## config.mk

```make
export PLATFORM = asap7
export DESIGN_NAME = bnn_conv_kxk
export DESIGN_NICKNAME = d
export VERILOG_FILES = /design/src/rtl/bnn_conv_kxk.sv
export SDC_FILE = /design/constraint.sdc
export NUM_CORES = 1
export LEC_CHECK = 0
export ABC_AREA = 1
export BUFFER_PORTS_ARGS = -buffer_cell BUFx2_ASAP7_75t_R
export CAP_MARGIN = 20
export CORE_MARGIN = 2.5
export CORE_UTILIZATION = 53
export CORNER = BC
export DETAILED_ROUTE_END_ITERATION = 8
export MAX_ROUTING_LAYER = M5
export PLACE_DENSITY = 0.78
export SLEW_MARGIN = 0
export SYNTH_ARGS = -nofsm -noshare
export SYNTH_HDL_FRONTEND = slang
export SYNTH_SLANG_ARGS = --single-unit
```

## constraint.sdc

```tcl
# times in ps, capacitances in fF
create_clock -name clk -period 520 [get_ports clk]
set_input_delay 104 -clock clk [delete_from_list [all_inputs] [get_ports clk]]
set_output_delay 104 -clock clk [all_outputs]
set_load 2 [all_outputs]
```

## src/rtl/bnn_conv_kxk.sv

```systemverilog
// Binary KxK convolution core: XNOR of a sliding window against a serially
// loaded kernel, popcount, then signed +/-1 sum and thresholded sign bit.
module bnn_conv_kxk #(
    parameter  int K       = 3,
    parameter  int CIN     = 1,
    parameter  int MAX_DIM = 28,
    localparam int N       = K * K * CIN,
    localparam int SW      = $clog2(N + 1) + 1
) (
    input  logic                 clk,
    input  logic                 rstn,
    input  logic [7:0]           cfg_width,
    input  logic [7:0]           cfg_height,
    input  logic                 wt_clear,
    input  logic                 wt_valid,
    input  logic                 wt_bit,
    output logic                 wt_loaded,
    input  logic                 frame_start,
    input  logic                 col_valid,
    input  logic [K*CIN-1:0]     col_data,
    input  logic signed [SW-1:0] thresh,
    output logic signed [SW-1:0] dout,
    output logic                 dout_bit,
    output logic                 dout_valid,
    output logic                 frame_done
);

    localparam int IW = $clog2(N + 1);
    localparam int CW = $clog2(MAX_DIM + 1);
    localparam logic [CW-1:0] KM1_C = CW'(K - 1);
    localparam logic [CW-1:0] K_C   = CW'(K);

    // Kernel and load index
    logic [N-1:0]  kern_q, kern_d;
    logic [IW-1:0] idx_q, idx_d;
    logic          loaded_q, loaded_d;

    // Window (column 0 oldest) and frame counters
    logic [K-1:0][K*CIN-1:0] cols_q, cols_d;
    logic [CW-1:0] col_idx_q, col_idx_d, row_idx_q, row_idx_d;
    logic [CW-1:0] width_q, width_d, height_q, height_d;
    logic          active_q, active_d;

    // Pipeline stages
    logic [N-1:0]         xnor_q, xnor_d;
    logic                 v1_q, last1_q;
    logic [IW-1:0]        pop_q, pop_d;
    logic                 v2_q, last2_q;
    logic signed [SW-1:0] dout_q, dout_d;
    logic                 dout_bit_q, dout_bit_d;
    logic                 dout_valid_q, frame_done_q;

    logic [CW-1:0] col_cur, row_cur, w_cur, h_cur;
    logic          act_cur, accept, launch, last;
    logic [N-1:0]  win_flat;

    always_comb begin
        kern_d   = kern_q;
        idx_d    = idx_q;
        loaded_d = loaded_q;
        if (wt_clear) begin
            kern_d   = '0;
            idx_d    = '0;
            loaded_d = 1'b0;
        end else if (wt_valid && !loaded_q) begin
            kern_d[idx_q] = wt_bit;
            idx_d         = idx_q + IW'(1);
            loaded_d      = (idx_q + IW'(1) == IW'(N));
        end
    end

    // frame_start restarts the frame in the same cycle it may deliver column 0
    always_comb begin
        col_cur = frame_start ? '0 : col_idx_q;
        row_cur = frame_start ? '0 : row_idx_q;
        w_cur   = frame_start ? CW'(cfg_width) : width_q;
        h_cur   = frame_start ? CW'(cfg_height) : height_q;
        act_cur = frame_start | active_q;
        accept  = col_valid & loaded_q & ~wt_clear & act_cur;
        launch  = accept && (col_cur >= KM1_C);
        last    = launch && (col_cur == w_cur - CW'(1)) && (row_cur == h_cur - K_C);

        col_idx_d = col_cur;
        row_idx_d = row_cur;
        width_d   = w_cur;
        height_d  = h_cur;
        active_d  = act_cur;
        cols_d    = frame_start ? '0 : cols_q;
        if (accept) begin
            for (int c = 0; c < K - 1; c++) begin
                cols_d[c] = frame_start ? '0 : cols_q[c+1];
            end
            cols_d[K-1] = col_data;
            if (col_cur == w_cur - CW'(1)) begin
                col_idx_d = '0;
                row_idx_d = row_cur + CW'(1);
            end else begin
                col_idx_d = col_cur + CW'(1);
            end
            if (last) begin
                active_d = 1'b0;
            end
        end
    end

    always_comb begin
        win_flat = '0;
        for (int r = 0; r < K; r++) begin
            for (int c = 0; c < K; c++) begin
                for (int ch = 0; ch < CIN; ch++) begin
                    win_flat[(r*K+c)*CIN+ch] = cols_d[c][r*CIN+ch];
                end
            end
        end
        xnor_d = ~(win_flat ^ kern_q);
    end

    always_comb begin
        pop_d = '0;
        for (int i = 0; i < N; i++) begin
            pop_d = pop_d + IW'(xnor_q[i]);
        end
    end

    // 2P-N computed modulo 2^SW; the true result always fits in SW signed bits
    always_comb begin
        dout_d     = $signed({pop_q, 1'b0}) - $signed(SW'(N));
        dout_bit_d = (dout_d >= thresh);
    end

    always_ff @(posedge clk or negedge rstn) begin
        if (!rstn) begin
            kern_q       <= '0;
            idx_q        <= '0;
            loaded_q     <= 1'b0;
            cols_q       <= '0;
            col_idx_q    <= '0;
            row_idx_q    <= '0;
            width_q      <= '0;
            height_q     <= '0;
            active_q     <= 1'b0;
            xnor_q       <= '0;
            v1_q         <= 1'b0;
            last1_q      <= 1'b0;
            pop_q        <= '0;
            v2_q         <= 1'b0;
            last2_q      <= 1'b0;
            dout_q       <= '0;
            dout_bit_q   <= 1'b0;
            dout_valid_q <= 1'b0;
            frame_done_q <= 1'b0;
        end else begin
            kern_q       <= kern_d;
            idx_q        <= idx_d;
            loaded_q     <= loaded_d;
            cols_q       <= cols_d;
            col_idx_q    <= col_idx_d;
            row_idx_q    <= row_idx_d;
            width_q      <= width_d;
            height_q     <= height_d;
            active_q     <= active_d;
            xnor_q       <= xnor_d;
            v1_q         <= launch;
            last1_q      <= last;
            pop_q        <= pop_d;
            v2_q         <= v1_q;
            last2_q      <= last1_q;
            dout_q       <= dout_d;
            dout_bit_q   <= dout_bit_d;
            dout_valid_q <= v2_q;
            frame_done_q <= last2_q;
        end
    end

    assign wt_loaded  = loaded_q;
    assign dout       = dout_q;
    assign dout_bit   = dout_bit_q;
    assign dout_valid = dout_valid_q;
    assign frame_done = frame_done_q;

endmodule

```

## asap7_excerpts/config.mk

```make
# Excerpt of asap7/config.mk
# A value set with ?= is a default, which the design's own settings replace.
export DONT_USE_CELLS          = *x1p*_ASAP7* *xp*_ASAP7*
export DONT_USE_CELLS          += SDF* ICG*
export IO_PLACER_H             ?= M4
export IO_PLACER_V             ?= M5
export PLACE_DENSITY ?= 0.60
export MIN_ROUTING_LAYER       ?= M2
export MIN_CLK_ROUTING_LAYER   ?= M4
export MAX_ROUTING_LAYER       ?= M7
```

## asap7_excerpts/tech.lef

```lef
# Excerpt of asap7/lef/asap7_tech_1x_201209.lef
LAYER M1
  TYPE ROUTING ;
  DIRECTION VERTICAL ;
  PITCH 0.036 ;
  WIDTH 0.018 ;
END M1
LAYER M2
  TYPE ROUTING ;
  DIRECTION HORIZONTAL ;
  WIDTH 0.018 ;
  PITCH 0.045 0.036 ;
END M2
LAYER M3
  TYPE ROUTING ;
  DIRECTION VERTICAL ;
  PITCH 0.036 ;
  WIDTH 0.018 ;
END M3
LAYER M4
  TYPE ROUTING ;
  DIRECTION HORIZONTAL ;
  PITCH 0.048 ;
  WIDTH 0.024 ;
END M4
LAYER M5
  TYPE ROUTING ;
  DIRECTION VERTICAL ;
  PITCH 0.048 ;
  WIDTH 0.024 ;
END M5
LAYER M6
  TYPE ROUTING ;
  DIRECTION HORIZONTAL ;
  PITCH 0.064 ;
  WIDTH 0.032 ;
END M6
LAYER M7
  TYPE ROUTING ;
  DIRECTION VERTICAL ;
  PITCH 0.064 ;
  WIDTH 0.032 ;
  TYPE ROUTING ;
  DIRECTION VERTICAL ;
END M7
# Excerpt of asap7/lef/asap7sc7p5t_28_R_1x_220121a.lef
SITE asap7sc7p5t
  CLASS CORE ;
  SIZE 0.054 BY 0.270 ;
END asap7sc7p5t
```

## asap7_excerpts/setRC.tcl

```tcl
# Excerpt of asap7/setRC.tcl
# Resistance in kohm and capacitance in fF, per um of wire. Final timing uses extracted values instead.
set_layer_rc -layer M2 -resistance 4.62311E-02 -capacitance 1.84542E-01
set_layer_rc -layer M3 -resistance 3.63251E-02 -capacitance 1.53955E-01
set_layer_rc -layer M4 -resistance 2.03083E-02 -capacitance 1.89434E-01
set_layer_rc -layer M5 -resistance 1.93005E-02 -capacitance 1.71593E-01
set_layer_rc -layer M6 -resistance 1.18619E-02 -capacitance 1.76146E-01
set_layer_rc -layer M7 -resistance 1.25311E-02 -capacitance 1.47030E-01
set_wire_rc -signal -resistance 3.23151E-02 -capacitance 1.73323E-01
set_wire_rc -clock -resistance 5.13971E-02 -capacitance 1.44549E-01
```

## asap7_excerpts/cells.lib

```liberty
/* Excerpt of the cell library that the flow read, with its values unchanged. Cells: for some kinds
   of gate, the type with the most instances after synthesis of the first run. Some cells of the
   worst setup path after synthesis of the first run are included. Delay tables are given for some
   arcs of that path, cut to the rows and columns near its slews and loads. Units and nominal
   conditions, the same in each file, are given once. Other cells, attributes and tables are
   omitted. */
/* asap7/lib/NLDM/asap7sc7p5t_INVBUF_RVT_FF_nldm_220122.lib.gz */
library (asap7sc7p5t_INVBUF_RVT_FF_nldm_211120) {
  delay_model : table_lookup;
  capacitive_load_unit (1,ff);
  leakage_power_unit : "1pW";
  time_unit : "1ps";
  voltage_unit : "1V";
  input_threshold_pct_fall : 50;
  input_threshold_pct_rise : 50;
  nom_temperature : 0;
  nom_voltage : 0.77;
  output_threshold_pct_fall : 50;
  output_threshold_pct_rise : 50;
  slew_lower_threshold_pct_fall : 10;
  slew_lower_threshold_pct_rise : 10;
  slew_upper_threshold_pct_fall : 90;
  slew_upper_threshold_pct_rise : 90;
  operating_conditions (PVT_0P77V_0C) {
    process : 1;
    temperature : 0;
    voltage : 0.77;
  }
  lu_table_template (delay_template_7x7_x1) {
    variable_1 : input_net_transition;
    variable_2 : total_output_net_capacitance;
  }
  cell (BUFx6f_ASAP7_75t_R) {
    area : 0.1458;
    pin (Y) {
      direction : output;
      function : "A";
      timing () {
        related_pin : "A";
        timing_sense : positive_unate;
        timing_type : combinational;
        cell_rise (delay_template_7x7_x1) {
          index_1 ("5, 10");
          index_2 ("5.76, 11.52, 23.04");
          values ( \
            "12.8783, 15.8158, 21.211", \
            "14.4453, 17.3573, 22.7503" \
          );
        }
      }
    }
    pin (A) {
      direction : input;
      capacitance : 1.33316;
    }
  }
  cell (INVx1_ASAP7_75t_R) {
    area : 0.04374;
    leakage_power () {
      value : 32.6162;
    }
    pin (Y) {
      direction : output;
      function : "!A";
      timing () {
        related_pin : "A";
        timing_sense : negative_unate;
        timing_type : combinational;
        cell_rise (delay_template_7x7_x1) {
          index_1 ("5, 10, 20");
          index_2 ("0.72, 1.44");
          values ( \
            "5.14806, 7.10554", \
            "6.61307, 8.77241", \
            "8.68634, 11.5546" \
          );
        }
      }
    }
    pin (A) {
      direction : input;
      capacitance : 0.683716;
    }
  }
}
/* asap7/lib/NLDM/asap7sc7p5t_SIMPLE_RVT_FF_nldm_211120.lib.gz */
library (asap7sc7p5t_SIMPLE_RVT_FF_nldm_250407) {
  lu_table_template (delay_template_7x7) {
    variable_1 : input_net_transition;
    variable_2 : total_output_net_capacitance;
  }
  cell (NAND2x1_ASAP7_75t_R) {
    area : 0.08748;
    cell_leakage_power : 73.0228;
    leakage_power () {
      value : 73.0228;
    }
    pin (Y) {
      direction : output;
      function : "(!A) + (!B)";
      timing () {
        related_pin : "B";
        timing_sense : negative_unate;
        timing_type : combinational;
        cell_rise (delay_template_7x7) {
          index_1 ("20, 40, 80");
          index_2 ("2.88, 5.76, 11.52");
          values ( \
            "17.2648, 25.0184, 40.2995", \
            "22.7989, 31.8865, 47.2529", \
            "30.6842, 42.7136, 61.0688" \
          );
        }
      }
    }
    pin (A) {
      direction : input;
      capacitance : 1.07898;
    }
    pin (B) {
      direction : input;
      capacitance : 1.08055;
    }
  }
  cell (NOR2x1_ASAP7_75t_R) {
    area : 0.08748;
    cell_leakage_power : 45.8729;
    leakage_power () {
      value : 45.8729;
    }
    pin (Y) {
      direction : output;
      function : "(!A * !B)";
      timing () {
        related_pin : "A";
        timing_sense : negative_unate;
        timing_type : combinational;
        cell_fall (delay_template_7x7) {
          index_1 ("10, 20, 40");
          index_2 ("2.88, 5.76, 11.52");
          values ( \
            "13.7406, 20.5226, 33.9263", \
            "16.8839, 23.7075, 37.1277", \
            "21.8466, 29.9675, 43.6113" \
          );
        }
      }
    }
    pin (A) {
      direction : input;
      capacitance : 1.08944;
    }
    pin (B) {
      direction : input;
      capacitance : 1.10419;
    }
  }
}
/* asap7/lib/NLDM/asap7sc7p5t_SEQ_RVT_FF_nldm_220123.lib */
library (asap7sc7p5t_SEQ_RVT_FF_nldm_220123) {
  cell (DFFASRHQNx1_ASAP7_75t_R) {
    area : 0.37908;
    leakage_power () {
      value : 190.671;
    }
    pin (QN) {
      direction : output;
      function : "IQN";
    }
    pin (CLK) {
      direction : input;
      capacitance : 0.503152;
    }
    pin (D) {
      direction : input;
      capacitance : 0.623429;
    }
    pin (RESETN) {
      direction : input;
      capacitance : 0.802909;
    }
    pin (SETN) {
      direction : input;
      capacitance : 1.16446;
    }
    ff (IQN,IQNN) {
      clear : "!SETN";
      clocked_on : "CLK";
      next_state : "!D";
      preset : "!RESETN";
    }
  }
}
```

# Word-level counts from Yosys, hierarchy flattened
# Cells that the tools add are included.
[word_totals]
wordCells = 79
ff_bits = 69
output_inout_bits = 9
in_bits = 31
[classes]
n_mux = 23
n_lt_le_gt_ge = 4
eq_ne = 3
reduce_logical = 7
add_sub_neg = 14
n_bitwise = 7
[ops]
columns = ["op", "count"]
rows = [
  ["2-to-1 mux 5 bit", 8],
  ["2-to-1 mux 9 bit", 4],
  ["adder 4 x 1 -> 4 bit", 5],
  ["adder 5 x 1 -> 5 bit, second input constant", 2],
  ["== test 5 bit", 2],
  ["bitwise mux 9 bit", 1],
  ["NOT 9 bit", 1],
  ["XOR 9 bit", 1],
  ["2-to-1 mux 4 bit", 2],
  ["2-to-1 mux 3 bit", 2],
  [">= comparator 5 x 2 -> 1 bit, second input constant", 1],
  [">= comparator 5 bit", 1],
  ["logical AND 1 bit", 5],
  ["< comparator 4 x 5 -> 1 bit, second input constant", 1],
  ["2-to-1 mux 1 bit", 5],
  ["subtractor 5 x 1 -> 5 bit, second input constant", 1],
  ["subtractor 5 x 2 -> 5 bit, second input constant", 1],
  ["subtractor 5 bit, second input constant", 1],
  ["adder 3 x 1 -> 4 bit", 1],
  ["adder 4 x 1 -> 4 bit, second input constant", 1],
  ["demux 1 bit (select 4 bit)", 1],
  ["== test 4 bit, second input constant", 1],
  [">= comparator 4 x 1 -> 1 bit, second input constant", 1],
  ["adder 2 x 1 -> 3 bit", 1],
  ["other kinds (6)", 8],
]

# Depth between registers and ports, before layout
# Gate-level depths: netlist of the first run.
[depth]
depth_word = 8
mapped_depth = 13
ltp_nobuf = 11

# Worst setup path after synthesis of the first run
# No wires, ideal clock.
[synth_timing]
kind = "input -> register"
from = "input frame_start"
to = "register row_idx_q[3]"
slack_ps = 214.8
path_stages = 10
t_arrival_ps = 290.5
required_time_ps = 505.3
setup_ps = 14.7
cell_sequence = "BUFx6f BUFx12f BUFx3 BUFx3 NOR2x1 NAND2x1 NOR2x1 INVx1 NOR3x1 XOR2x2"
[synth_via]
elab_chain_len = 5
[synth_rtl]
columns = ["element", "line_no", "source"]
rows = [
  ["start, declared", "18", "input logic frame_start,"],
  ["2-to-1 mux 5 bit", "76", "w_cur = frame_start ? CW'(cfg_width) : width_q;"],
  ["subtractor 5 x 1 -> 5 bit", "94", "if (col_cur == w_cur - CW'(1)) begin"],
  ["== test 5 bit", "94", ""],
  ["2-to-1 mux 5 bit", "94", ""],
  ["2-to-1 mux 5 bit *", "89", "if (accept) begin"],
  ["net row_idx_d[3]", "40", "logic [CW-1:0] col_idx_q, col_idx_d, row_idx_q, row_idx_d;"],
  ["end signal, assigned", "158", "row_idx_q <= row_idx_d;"],
  ["end, declared", "40", ""],
]
# Mark *: on every way through the listed nets, which the timed path passes. The rest lies on a longest branch.
# A chain may end at the register's enable or synchronous reset.

# Worst setup path in the final report of the first run
[layout_timing]
from = "input frame_start"
to = "register row_idx_q[1]"
# Same word-level chain as after synthesis.

# The excerpt's cells in the synthesized netlist of the first run
[synth_cells_by_type]
columns = ["cell", "count", "total_area_um2"]
rows = [
  ["DFFASRHQNx1", 69, 26.157],
  ["INVx1", 63, 2.756],
  ["NOR2x1", 39, 3.412],
  ["NAND2x1", 29, 2.537],
  ["BUFx6f", 2, 0.292],
  ["other types (32)", 177, 20.820],
  ["all cells", 379, 55.973],
]

# Slew, load and delay along the worst setup path after synthesis of the first run
# No wires, ideal clock.
[synth_path_start]
kind = "input -> register"
input_arrival_ps = 104.0
[synth_path_arcs]
columns = ["cell", "pins", "edge_in_out", "input_transition_ps", "output_load_fF", "cell_delay_ps", "t_out_ps"]
rows = [
  ["BUFx6f", "A -> Y", "rise -> rise", 0.0, 11.45, 14.2, 118.2],
  ["BUFx12f", "A -> Y", "rise -> rise", 14.8, 10.29, 15.9, 134.2],
  ["BUFx3", "A -> Y", "rise -> rise", 9.8, 8.85, 20.5, 154.7],
  ["BUFx3", "A -> Y", "rise -> rise", 20.7, 10.58, 24.9, 179.6],
  ["NOR2x1", "A -> Y", "rise -> fall", 24.3, 4.97, 23.1, 202.7],
  ["NAND2x1", "B -> Y", "fall -> rise", 31.1, 3.14, 21.1, 223.8],
  ["NOR2x1", "B -> Y", "rise -> fall", 26.2, 1.97, 14.1, 237.9],
  ["INVx1", "A -> Y", "fall -> rise", 17.3, 1.30, 10.3, 248.2],
  ["NOR3x1", "C -> Y", "rise -> fall", 12.5, 2.42, 16.1, 264.2],
  ["XOR2x2", "A -> Y", "fall -> rise", 21.1, 0.62, 26.3, 290.5],
]
[synth_path_end]
t_arrival_ps = 290.5
required_time_ps = 505.3
slack_ps = 214.8

==> results of run 1 <==
-- sequential cells by signal, summed over array words and instances, names as in the netlist, 4 cells and up --
register / flops
kern_q: 9
width_q: 5
dout: 5
height_q: 5
pop_q: 4
col_idx_q: 5
idx_q: 4
row_idx_q: 5
cols_q: 9
xnor_q: 9
-- cells in the mapped netlist --
library cell / count
DFFASRHQNx1_ASAP7_75t_R: 69
INVx1_ASAP7_75t_R: 63
NOR2x1_ASAP7_75t_R: 39
NAND2x1_ASAP7_75t_R: 29
AND3x1_ASAP7_75t_R: 23
AO21x1_ASAP7_75t_R: 23
XOR2x2_ASAP7_75t_R: 17
OAI21x1_ASAP7_75t_R: 16
AOI21x1_ASAP7_75t_R: 15
AND2x2_ASAP7_75t_R: 14
OA21x2_ASAP7_75t_R: 7
NOR3x1_ASAP7_75t_R: 6
AND4x1_ASAP7_75t_R: 5
FAx1_ASAP7_75t_R: 5
XNOR2x2_ASAP7_75t_R: 5
AO22x1_ASAP7_75t_R: 4
NOR2x2_ASAP7_75t_R: 4
OR2x2_ASAP7_75t_R: 4
BUFx2_ASAP7_75t_R: 3
BUFx3_ASAP7_75t_R: 3
INVx2_ASAP7_75t_R: 3
NAND3x1_ASAP7_75t_R: 3
AOI211x1_ASAP7_75t_R: 2
BUFx6f_ASAP7_75t_R: 2
MAJx2_ASAP7_75t_R: 2
OR5x1_ASAP7_75t_R: 2
AO32x1_ASAP7_75t_R: 1
BUFx12f_ASAP7_75t_R: 1
INVx3_ASAP7_75t_R: 1
INVx4_ASAP7_75t_R: 1
NAND2x2_ASAP7_75t_R: 1
NAND3x2_ASAP7_75t_R: 1
NOR3x2_ASAP7_75t_R: 1
OA211x2_ASAP7_75t_R: 1
TIEHIx1_ASAP7_75t_R: 1
XNOR2x1_ASAP7_75t_R: 1
XOR2x1_ASAP7_75t_R: 1
-- worst paths after layout --
path	start	to	slack (ps)	depth (start not counted)
setup / recovery	frame_start	row_idx_q[1]	204	12
hold / removal	last2_q	frame_done	29	1
setup reg to reg	xnor_q[1]	pop_q[2]	229	9
hold reg to reg	last2_q	frame_done	29	1
max in group asynchronous	rstn	kern_q[8]	375	1
min in group asynchronous	rstn	dout[1]	92	1
-- layout by cell type (no fill, tap or decap), drive strengths merged --
master / instances
NAND3: 4
NAND2: 30
OAI21: 16
AOI211: 2
AND4: 5
INV: 73
XNOR2: 6
AO21: 23
AO32: 1
OR2: 4
TIEHI: 70
OA21: 7
DFFASRHQN: 69
AOI21: 15
FA: 5
AND2: 14
XOR2: 18
AND3: 23
NOR2: 43
OR5: 2
NOR3: 7
OA211: 1
MAJ: 2
BUF: 43
AO22: 4
-- layer usage --
layer  up-vias  GRT usage  routed length, um
M1        1313          -                  -
M2        1841     0.1041                342
M3         116    0.08918                410
M4          21    0.02370                 76
M5           0    0.01510                 31
M6           0          -                  0
M7           -          -                  0
-- kinds of logic (layout without fill, tap and decap cells) --
kind of cell / count (synthesis) / after routing / synth area share
other cells: 1 / 70 / 0.0007815
compound gates: 69 / 69 / 0.1331
fa+ha+maj: 7 / 7 / 0.02292
xor+xnor: 24 / 24 / 0.06929
buf+inv: 77 / 116 / 0.07372
flops: 69 / 69 / 0.4673
simple gates: 132 / 132 / 0.2329
-- cell type report --
| class | instances | area [um^2] |
|---|---|---|
| Clock buffer | 10 | 0.8894 |
| Clock inverter | 5 | 0.4228 |
| Fill cell | 515 | 38.11 |
| Inverter | 68 | 3.091 |
| Multi-Input combinational cell | 232 | 25.65 |
| Sequential cell | 69 | 26.16 |
| Tap cell | 74 | 2.158 |
| Tie cell | 70 | 3.062 |
| Timing Repair Buffer | 33 | 2.420 |
-- power by group --
| part | internal (mW) | leakage, nW | total, mW | switching (mW) |
|---|---|---|---|---|
| Sequential | 0.140 | 7.51 | 0.145 | 0.00487 |
| Clock | 0.0424 | 0.930 | 0.119 | 0.0763 |
| Combinational | 0.0278 | 21.8 | 0.0724 | 0.0446 |
-- per-stage QoR --
step | setup WS, ps | utilization | instance area [um^2]
floorplan | 214.8 | - | 58.99
global placement | 159.0 | 0.6133 | 62.53
detailed placement | 156.4 | 0.6133 | 62.53
CTS | 205.6 | 0.6262 | 63.85
global route | 196.7 | 0.6262 | 63.85
finish | 204.0 | 0.6262 | 63.85
-- critical path, cell delays in order --
cell and delay, ps:
BUFx2_ASAP7_75t_R 31, NAND2x1_ASAP7_75t_R 21, OAI21x1_ASAP7_75t_R 37, INVx2_ASAP7_75t_R 31, NOR2x1_ASAP7_75t_R 16, OAI21x1_ASAP7_75t_R 12, AOI21x1_ASAP7_75t_R 14, NAND3x2_ASAP7_75t_R 20
NOR2x2_ASAP7_75t_R 20, INVx4_ASAP7_75t_R 14, NOR2x2_ASAP7_75t_R 11, AOI21x1_ASAP7_75t_R 11
==> run_results.csv, run 1 <==
group,metric,value,unit
clock_network,cts_buffers,9,
place,detailed_place_hpwl,663.4,um
routing,wl_per_cell,1.535,um
die,design.portCount,40,
global_route,globalRouteTotalUtil,0.06163,
clock_network,cts_hold_buf,0,
hold_path,hold_path.class,"reg -> reg",
clock_network,worstSkewPairLatency,47,ps
setup_path,critical_path.endpoint_type,"flip-flop",
routing,ant_nets,0,
die,fp.coreArea,102.0,um^2
power_and_ir_drop,irDropWorstVdd,0.002246,V
clock_network,htreeDepth,3,
clock_network,ctsResizeCount,0,
global_route,grt_max_degree,70,
setup_path,critical_path_arrival,348,ps
power_and_ir_drop,pwr_density_cell,5266,nW/um^2
synthesis,syn_avg_cell_area,0.1477,um^2
routing,post-route-drc-count,0,
timing,setup_repair_after_global_routing_missed_its_margin,"no",
power_and_ir_drop,finalPower,0.3362,mW
place,port_buffers,32,
clock_network,cts_tree,"done",
synthesis,synth_cells,379,
timing,min_period_over_period,0.6076,
clock_network,cts.reportedPaths.clkPinSlew,27,ps
routing,drt_pass1_iterations,4,
synthesis,ffs_latches_synth,69,
clock_network,cts.sinks,69,
timing,fin_crit,316.0,ps
routing,vias,3291,
die,floorplan.die.width,15.28,um
finish,drive_gt1_frac,0.2259,
timing,worstMarginPinSlew,236.6,ps
timing,achievable-frequency,3.165,GHz
place,placed_cells,546,
setup_path,crit_path_launch_type,"input pin",
global_route,overflow,0,
clock_network,cts.path.max_buffers,2,
synthesis,synthesized_cell_area,55.97,um^2
finish,syn2layout_area_growth,14.07,%
power_and_ir_drop,power_leakage,30.26,nW
finish,final_cells,561,
clock_network,cts_setup_buffers,0,
setup_path,worst-path-max-fanout,16,
status,outcome,"complete, no violations",
timing,finClkSkew,3.770,ps
finish,layout.nets,519,
die,effective_utilization_at_floorplan,0.5490,
setup_path,setup.worst_path.class,"in -> reg",
setup_path,critPathRequiredTime,552,ps
timing,final_setup_violations,0,
place,gp_routability_congestion,0.5736,
timing,timing.hold.ws,29.04,ps
routing,drt_iter0_drc,74,
synthesis,synth_top_cell_by_area,"DFFASRHQNx1_ASAP7_75t_R",
timing,worst_slew_margin_rel,0.2606,
synthesis,yosysUniqueCellTypes,37,
timing,tns,0,ps
synthesis,synth-seq-area-share,0.4673,
global_route,grt_first_pass_wirelength,1439,um
die,fp.dieArea,233.4,um^2
clock_network,clock_tree.root_cell,"BUFx2_ASAP7_75t_R",
global_route,first_global_vias,3142,
timing,timing_max_transition_violations_final,0,
synthesis,yosys_warnings,1,
job,maxCapViolCount,0,
routing,drt_wl_total,861,um
synthesis,netlist.area_leader.share,0.4673,
die,die_height,15.28,um
routing,drt-vias-per-instance,5.866,
die,core_rows,37,
finish,n_antenna_cell,0,
timing,timing.final.hold_violations,0,
synthesis,synthTopCellsByArea,"DFFASRHQNx1_ASAP7_75t_R, NOR2x1_ASAP7_75t_R, INVx1_ASAP7_75t_R",
No activity file was read; power rests on OpenSTA's default activity.
==> run 2, diff against run 1 <==
==> constraint.sdc (replaced) <==
# times in ps, capacitances in fF
create_clock -name clk -period 310 [get_ports clk]
set_input_delay 62 -clock clk [delete_from_list [all_inputs] [get_ports clk]]
set_output_delay 62 -clock clk [all_outputs]
set_load 2 [all_outputs]
==> run_results.csv, run 2 (synthesis results as in run 1) <==
group,metric,value,unit
clock_network,cts_hold_buf,0,
place,gp_routability_congestion,0.5736,
setup_path,critPathRequiredTime,347,ps
clock_network,clock_tree.root_cell,"BUFx2_ASAP7_75t_R",
die,die_height,15.28,um
setup_path,critical_path_arrival,328,ps
clock_network,cts.reportedPaths.clkPinSlew,30,ps
power_and_ir_drop,irDropWorstVdd,0.003208,V
clock_network,cts.path.max_buffers,2,
setup_path,worst-path-max-fanout,2,
global_route,globalRouteTotalUtil,0.06398,
power_and_ir_drop,switching_share,0.3846,
finish,n_antenna_cell,0,
setup_path,timing.reg2reg.setup_slack,19,ps
setup_path,crit_path_launch_type,"flip-flop",
timing,timing.final.hold_violations,0,
timing,tns,0,ps
setup_path,critPathMaxStageDelay,54,ps
timing,achievable-frequency,3.441,GHz
die,fp.coreArea,102.0,um^2
clock_network,cts.sinks,69,
global_route,grt_first_pass_wirelength,1493,um
finish,drive_gt1_frac,0.2368,
timing,finClkSkew,4.454,ps
die,fp.dieArea,233.4,um^2
routing,wl_per_cell,1.549,um
clock_network,cts_tree,"done",
setup_path,crit_buf_inv,2,
die,design.portCount,40,
power_and_ir_drop,combinationalPowerShare,0.217,
routing,drt-vias-per-instance,5.914,
timing,final_setup_violations,0,
timing,worstMarginPinSlew,128.7,ps
power_and_ir_drop,power.net_switching,0.2198,mW
power_and_ir_drop,sequentialPowerShare,0.425,
place,detailedPlace.worstSlack,18.43,ps
job,maxCapViolCount,0,
timing,min_period_over_period,0.9375,
die,floorplan.die.width,15.28,um
power_and_ir_drop,pwr_density_cell,8831,nW/um^2
setup_path,timing.critical_path.mode_cell,"FAx1_ASAP7_75t_R",
global_route,grt_max_degree,40,
global_route,first_global_vias,3258,
timing,final_setup_margin,19.38,ps
finish,syn2layout_area_growth,15.60,%
routing,vias,3359,
clock_network,cts_setup_buffers,0,
finish,layout_common_cells,"TIEHIx1_ASAP7_75t_R, DFFASRHQNx1_ASAP7_75t_R, INVx1_ASAP7_75t_R, BUFx2_ASAP7_75t_R, NOR2x1_ASAP7_75t_R",
setup_path,setup.worst_path.class,"reg -> reg",
routing,drt_iter0_drc,72,
finish,finalCoreUtilization,0.6346,
setup_path,timing.critical_path.slowest_stage_cell,"FAx1_ASAP7_75t_R",
routing,drt_wl_total,880,um
power_and_ir_drop,power_leakage,30.84,nW
timing,fin_crit,290.6,ps
timing,worst_slew_margin_rel,0.5978,
finish,most_common_cell_after_layout_fill_and_taps_aside,"TIEHIx1_ASAP7_75t_R",
die,core_rows,37,
finish,layout.nets,525,
clock_network,worstSkewPairLatency,48,ps
clock_network,ctsResizeCount,0,
timing,timing_max_transition_violations_final,0,
routing,drt_pass1_iterations,4,
place,port_buffers,32,
routing,post-route-drc-count,0,
finish,multi_input_comb_area,25.65,um^2
clock_network,cts_buffers,9,
setup_path,cp_cell_sequence,"FAx1 > FAx1 > INVx1 > FAx1 > INVx1 > FAx1 > NOR2x1 > AND3x1 > AOI21x1",
power_and_ir_drop,cellInternalPower,0.3516,mW
place,detailed_place_hpwl,685.6,um
global_route,overflow,0,
timing,timing.hold.ws,26.51,ps
clock_network,htreeDepth,3,
setup_path,critical_path.endpoint_type,"flip-flop",
timing,setup_repair_after_global_routing_missed_its_margin,"no",
finish,seqCellArea,26.16,um^2
hold_path,hold_path.class,"in -> reg",
power_and_ir_drop,p_clk_frac,0.357,
setup_path,critical_path.top_delay_family,"adder cells",
finish,nFillCells,547,
finish,largestRegisters,"cols_q (9), kern_q (9), xnor_q (9)",
status,outcome,"complete, no violations",
die,effective_utilization_at_floorplan,0.5490,
routing,ant_nets,0,
run 2: cell count changes in the layout (fill, tap and decap cells not counted), sizes merged:
cell     previous run  this run
BUF                43        49
CKINVDC             0         1
run 2: power by group through the flow:
stage | sequential (mW) | clock, mW | combinational, mW
3_3_place_gp | 0.250 | 0 | 0.123
4_1_cts | 0.243 | 0.209 | 0.125
3_5_place_dp | 0.251 | 0 | 0.125
6_report | 0.243 | 0.204 | 0.124
2_1_floorplan | 0.250 | 0 | 0.103
5_1_grt | 0.244 | 0.219 | 0.132
run 2: area by class of cell:
class                   instances  share of cell area
inverters                      68             0.04777
well taps                      74             0.03335
tie cells                      70             0.04732
flip-flops and latches         69              0.4042
clock inverters                 6             0.01172
multi-input cells             232              0.3963
repair buffers                 39             0.04642
clock buffers                  10             0.01284
run 2: worst paths after layout:
path,startpoint,end,cells after the start
max in group asynchronous,rstn,height_q[4],2
min reg2reg,v2_q,dout_valid,1
max reg2reg,xnor_q[1],pop_q[2],9
min in group asynchronous,rstn,dout[1],1
min,cfg_width[0],width_q[0],3
max,xnor_q[1],pop_q[2],9
run 2: worst min-delay path, stage by stage:
cell and delay, ps:
BUFx2_ASAP7_75t_R 11, NAND2x1_ASAP7_75t_R 7, OAI21x1_ASAP7_75t_R 9
run 2: metal layers:
metal  vias to the layer above  routed length, um  GRT usage
M1                        1326                  -          -
M2                        1868                348     0.1055
M3                         144                425    0.09510
M4                          21                 73    0.02148
M5                           0                 32    0.01840
M6                           0                  0          -
M7                           -                  0          -
run 2: through the flow:
| stage | std cells | power, mW | cell area [um^2] |
|---|---|---|---|
| after global placement | 552 | 0.3736 | 63.12 |
| after floorplan | 448 | 0.3521 | 58.99 |
| after CTS | 568 | 0.5768 | 64.71 |
| after global routing | 568 | 0.5944 | 64.71 |
| final | 568 | 0.5714 | 64.71 |
| after detailed placement | 552 | 0.3754 | 63.12 |
==> run 3, diff against run 2 <==
--- a/config.mk
+++ b/config.mk
@@ -12,6 +12,7 @@
 export CORE_UTILIZATION = 53
 export CORNER = BC
 export DETAILED_ROUTE_END_ITERATION = 8
+export GPL_TIMING_DRIVEN = 0
 export MAX_ROUTING_LAYER = M5
 export PLACE_DENSITY = 0.78
 export SLEW_MARGIN = 0
==> constraint.sdc (replaced) <==
# times in ps, capacitances in fF
create_clock -name clk -period 310 [get_ports clk]
set_input_delay 31 -clock clk [delete_from_list [all_inputs] [get_ports clk]]
set_output_delay 31 -clock clk [all_outputs]
set_load 2 [all_outputs]
==> run_results.csv, run 3 (synthesis results as in run 1) <==
group,metric,value,unit
setup_path,setup.worst_path.class,"reg -> reg",
routing,wl_per_cell,1.522,um
global_route,gr-usage-m2,0.1051,
timing,fin_crit,287.9,ps
clock_network,clock_tree.root_cell,"BUFx2_ASAP7_75t_R",
place,gp_routability_congestion,0.5961,
routing,ant_nets,0,
place,detailed_place_hpwl,681.4,um
finish,finalCoreUtilization,0.6431,
timing,achievable-frequency,3.473,GHz
power_and_ir_drop,irDropWorstVdd,0.003957,V
clock_network,cts.sinks,69,
timing,timing_max_transition_violations_final,0,
finish,syn2layout_area_growth,17.14,%
global_route,grt_max_degree,70,
timing,final_setup_violations,0,
timing,tns,0,ps
global_route,layer_with_the_highest_usage_after_global_routing,"M2",
die,design.portCount,40,
setup_path,critical_path.endpoint_type,"flip-flop",
timing,worstMarginPinSlew,242.7,ps
job,maxCapViolCount,0,
clock_network,worstSkewPairLatency,48,ps
setup_path,critical_path_arrival,321,ps
finish,drive_gt1_frac,0.2520,
clock_network,cts_setup_buffers,0,
routing,drt_wl_total,880,um
finish,layout.nets,535,
hold_path,whs_path_depth,3,
routing,drt_pass1_iterations,2,
finish,layout_common_cells,"TIEHIx1_ASAP7_75t_R, DFFASRHQNx1_ASAP7_75t_R, INVx1_ASAP7_75t_R, BUFx2_ASAP7_75t_R, NOR2x1_ASAP7_75t_R",
setup_path,reg2reg_depth,9,
setup_path,crit_path_launch_type,"flip-flop",
hold_path,hold_path.class,"in -> reg",
die,core_rows,37,
routing,vias,3365,
setup_path,worst-path-max-fanout,2,
clock_network,cts.reportedPaths.clkPinSlew,27,ps
setup_path,timing.reg2reg.setup_slack,22,ps
die,die_height,15.28,um
finish,nFillCells,553,
hold_path,hp-start,"frame_start",
finish,most_common_cell_after_layout_fill_and_taps_aside,"TIEHIx1_ASAP7_75t_R",
clock_network,cts_buffers,9,
die,fp.coreArea,102.0,um^2
setup_path,crit-reg2reg-capture,"pop_q[2]",
global_route,overflow,0,
die,effective_utilization_at_floorplan,0.5490,
timing,timing.final.hold_violations,0,
die,fp.dieArea,233.4,um^2
place,port_buffers,30,
clock_network,cts.path.max_buffers,2,
setup_path,crit-reg2reg-launch,"xnor_q[1]",
timing,min_period_over_period,0.9288,
setup_path,critPathRequiredTime,343,ps
timing,finClkSkew,4.979,ps
global_route,globalRouteTotalUtil,0.06290,
hold_path,hold_end,"width_q[0]",
finish,n_antenna_cell,0,
status,outcome,"complete, no violations",
global_route,first_global_vias,3297,
routing,drt_iter0_drc,72,
power_and_ir_drop,pwr_density_cell,8954,nW/um^2
die,floorplan.die.width,15.28,um
clock_network,cts_tree,"done",
finish,largestRegisters,"cols_q (9), kern_q (9), xnor_q (9)",
routing,drt-vias-per-instance,5.822,
global_route,gr-usage-m4,0.01960,
power_and_ir_drop,power_leakage,31.61,nW
timing,worst_slew_margin_rel,0.2415,
clock_network,htreeDepth,3,
global_route,globalRoutem3Util,0.09369,
timing,setup_repair_after_global_routing_missed_its_margin,"no",
global_route,grt_first_pass_wirelength,1474,um
routing,post-route-drc-count,0,
clock_network,ctsResizeCount,0,
run 3: worst max-delay path: stages, from the launching register on:
cell                     delay, ps
DFFASRHQNx1_ASAP7_75t_R         50
FAx1_ASAP7_75t_R                53
FAx1_ASAP7_75t_R                36
INVx1_ASAP7_75t_R               14
FAx1_ASAP7_75t_R                15
INVx1_ASAP7_75t_R               14
FAx1_ASAP7_75t_R                47
NOR2x1_ASAP7_75t_R              19
AND3x1_ASAP7_75t_R              18
AOI21x1_ASAP7_75t_R             10
run 3: cell type report:
class,instances,area [um^2],share of cell area
Clock inverter,4,0.3645,0.005559
Timing Repair Buffer,40,2.916,0.04447
Sequential cell,69,26.16,0.3989
Tap cell,74,2.158,0.03291
Multi-Input combinational cell,232,25.65,0.3911
Tie cell,70,3.062,0.04670
Inverter,68,3.091,0.04714
Buffer,9,1.035,0.01579
Clock buffer,12,1.137,0.01734
run 3: stage by stage:
stage | instance area (um^2) | setup slack, ps | power, mW | std cells | hold slack (ps)
3_3_place_gp | 63.34 | 27.46 | 0.3755 | 552 | 30.96
4_1_cts | 65.57 | 20.93 | 0.5910 | 578 | 2.468
5_1_grt | 65.57 | 6.901 | 0.6093 | 578 | 1.065
6_report | 65.57 | 22.06 | 0.5871 | 578 | 4.510
3_5_place_dp | 63.34 | 25.87 | 0.3777 | 552 | 31.30
2_1_floorplan | 58.99 | 37.58 | 0.3521 | 448 | 14.10
run 3: repair_timing:
| item | 4_1_cts | 5_1_grt |
|---|---|---|
| hold buffers | 10 | 0 |
| hold endpoints to repair | 10 | 0 |
| setup endpoints to repair | 0 | 0 |
run 3: routing by layer:
metal  part of all wire  wire, um
M6                    0         0
M4                0.077        68
M3                 0.48       425
M7                    0         0
M2                 0.40       352
M5                0.039        34
run 3: how the worst max path moves through the flow:
| stage | start | to | cells after the start |
|---|---|---|---|
| floorplan | xnor_q[1] | pop_q[2] | 9 |
| finish | xnor_q[1] | pop_q[2] | 9 |
| global placement | xnor_q[1] | pop_q[2] | 9 |
| detailed placement | xnor_q[1] | pop_q[2] | 9 |
| global route | xnor_q[1] | pop_q[2] | 9 |
| CTS | xnor_q[1] | pop_q[2] | 9 |
run 3: power breakdown:
| group | total [mW] | leakage, nW | internal [mW] | switching [mW] |
|---|---|---|---|---|
| sequential | 0.244 | 7.51 | 0.235 | 0.00824 |
| clock | 0.215 | 1.09 | 0.0882 | 0.126 |
| combinational | 0.129 | 23.0 | 0.0521 | 0.0768 |
| total | 0.587 | 31.6 | 0.376 | 0.211 |
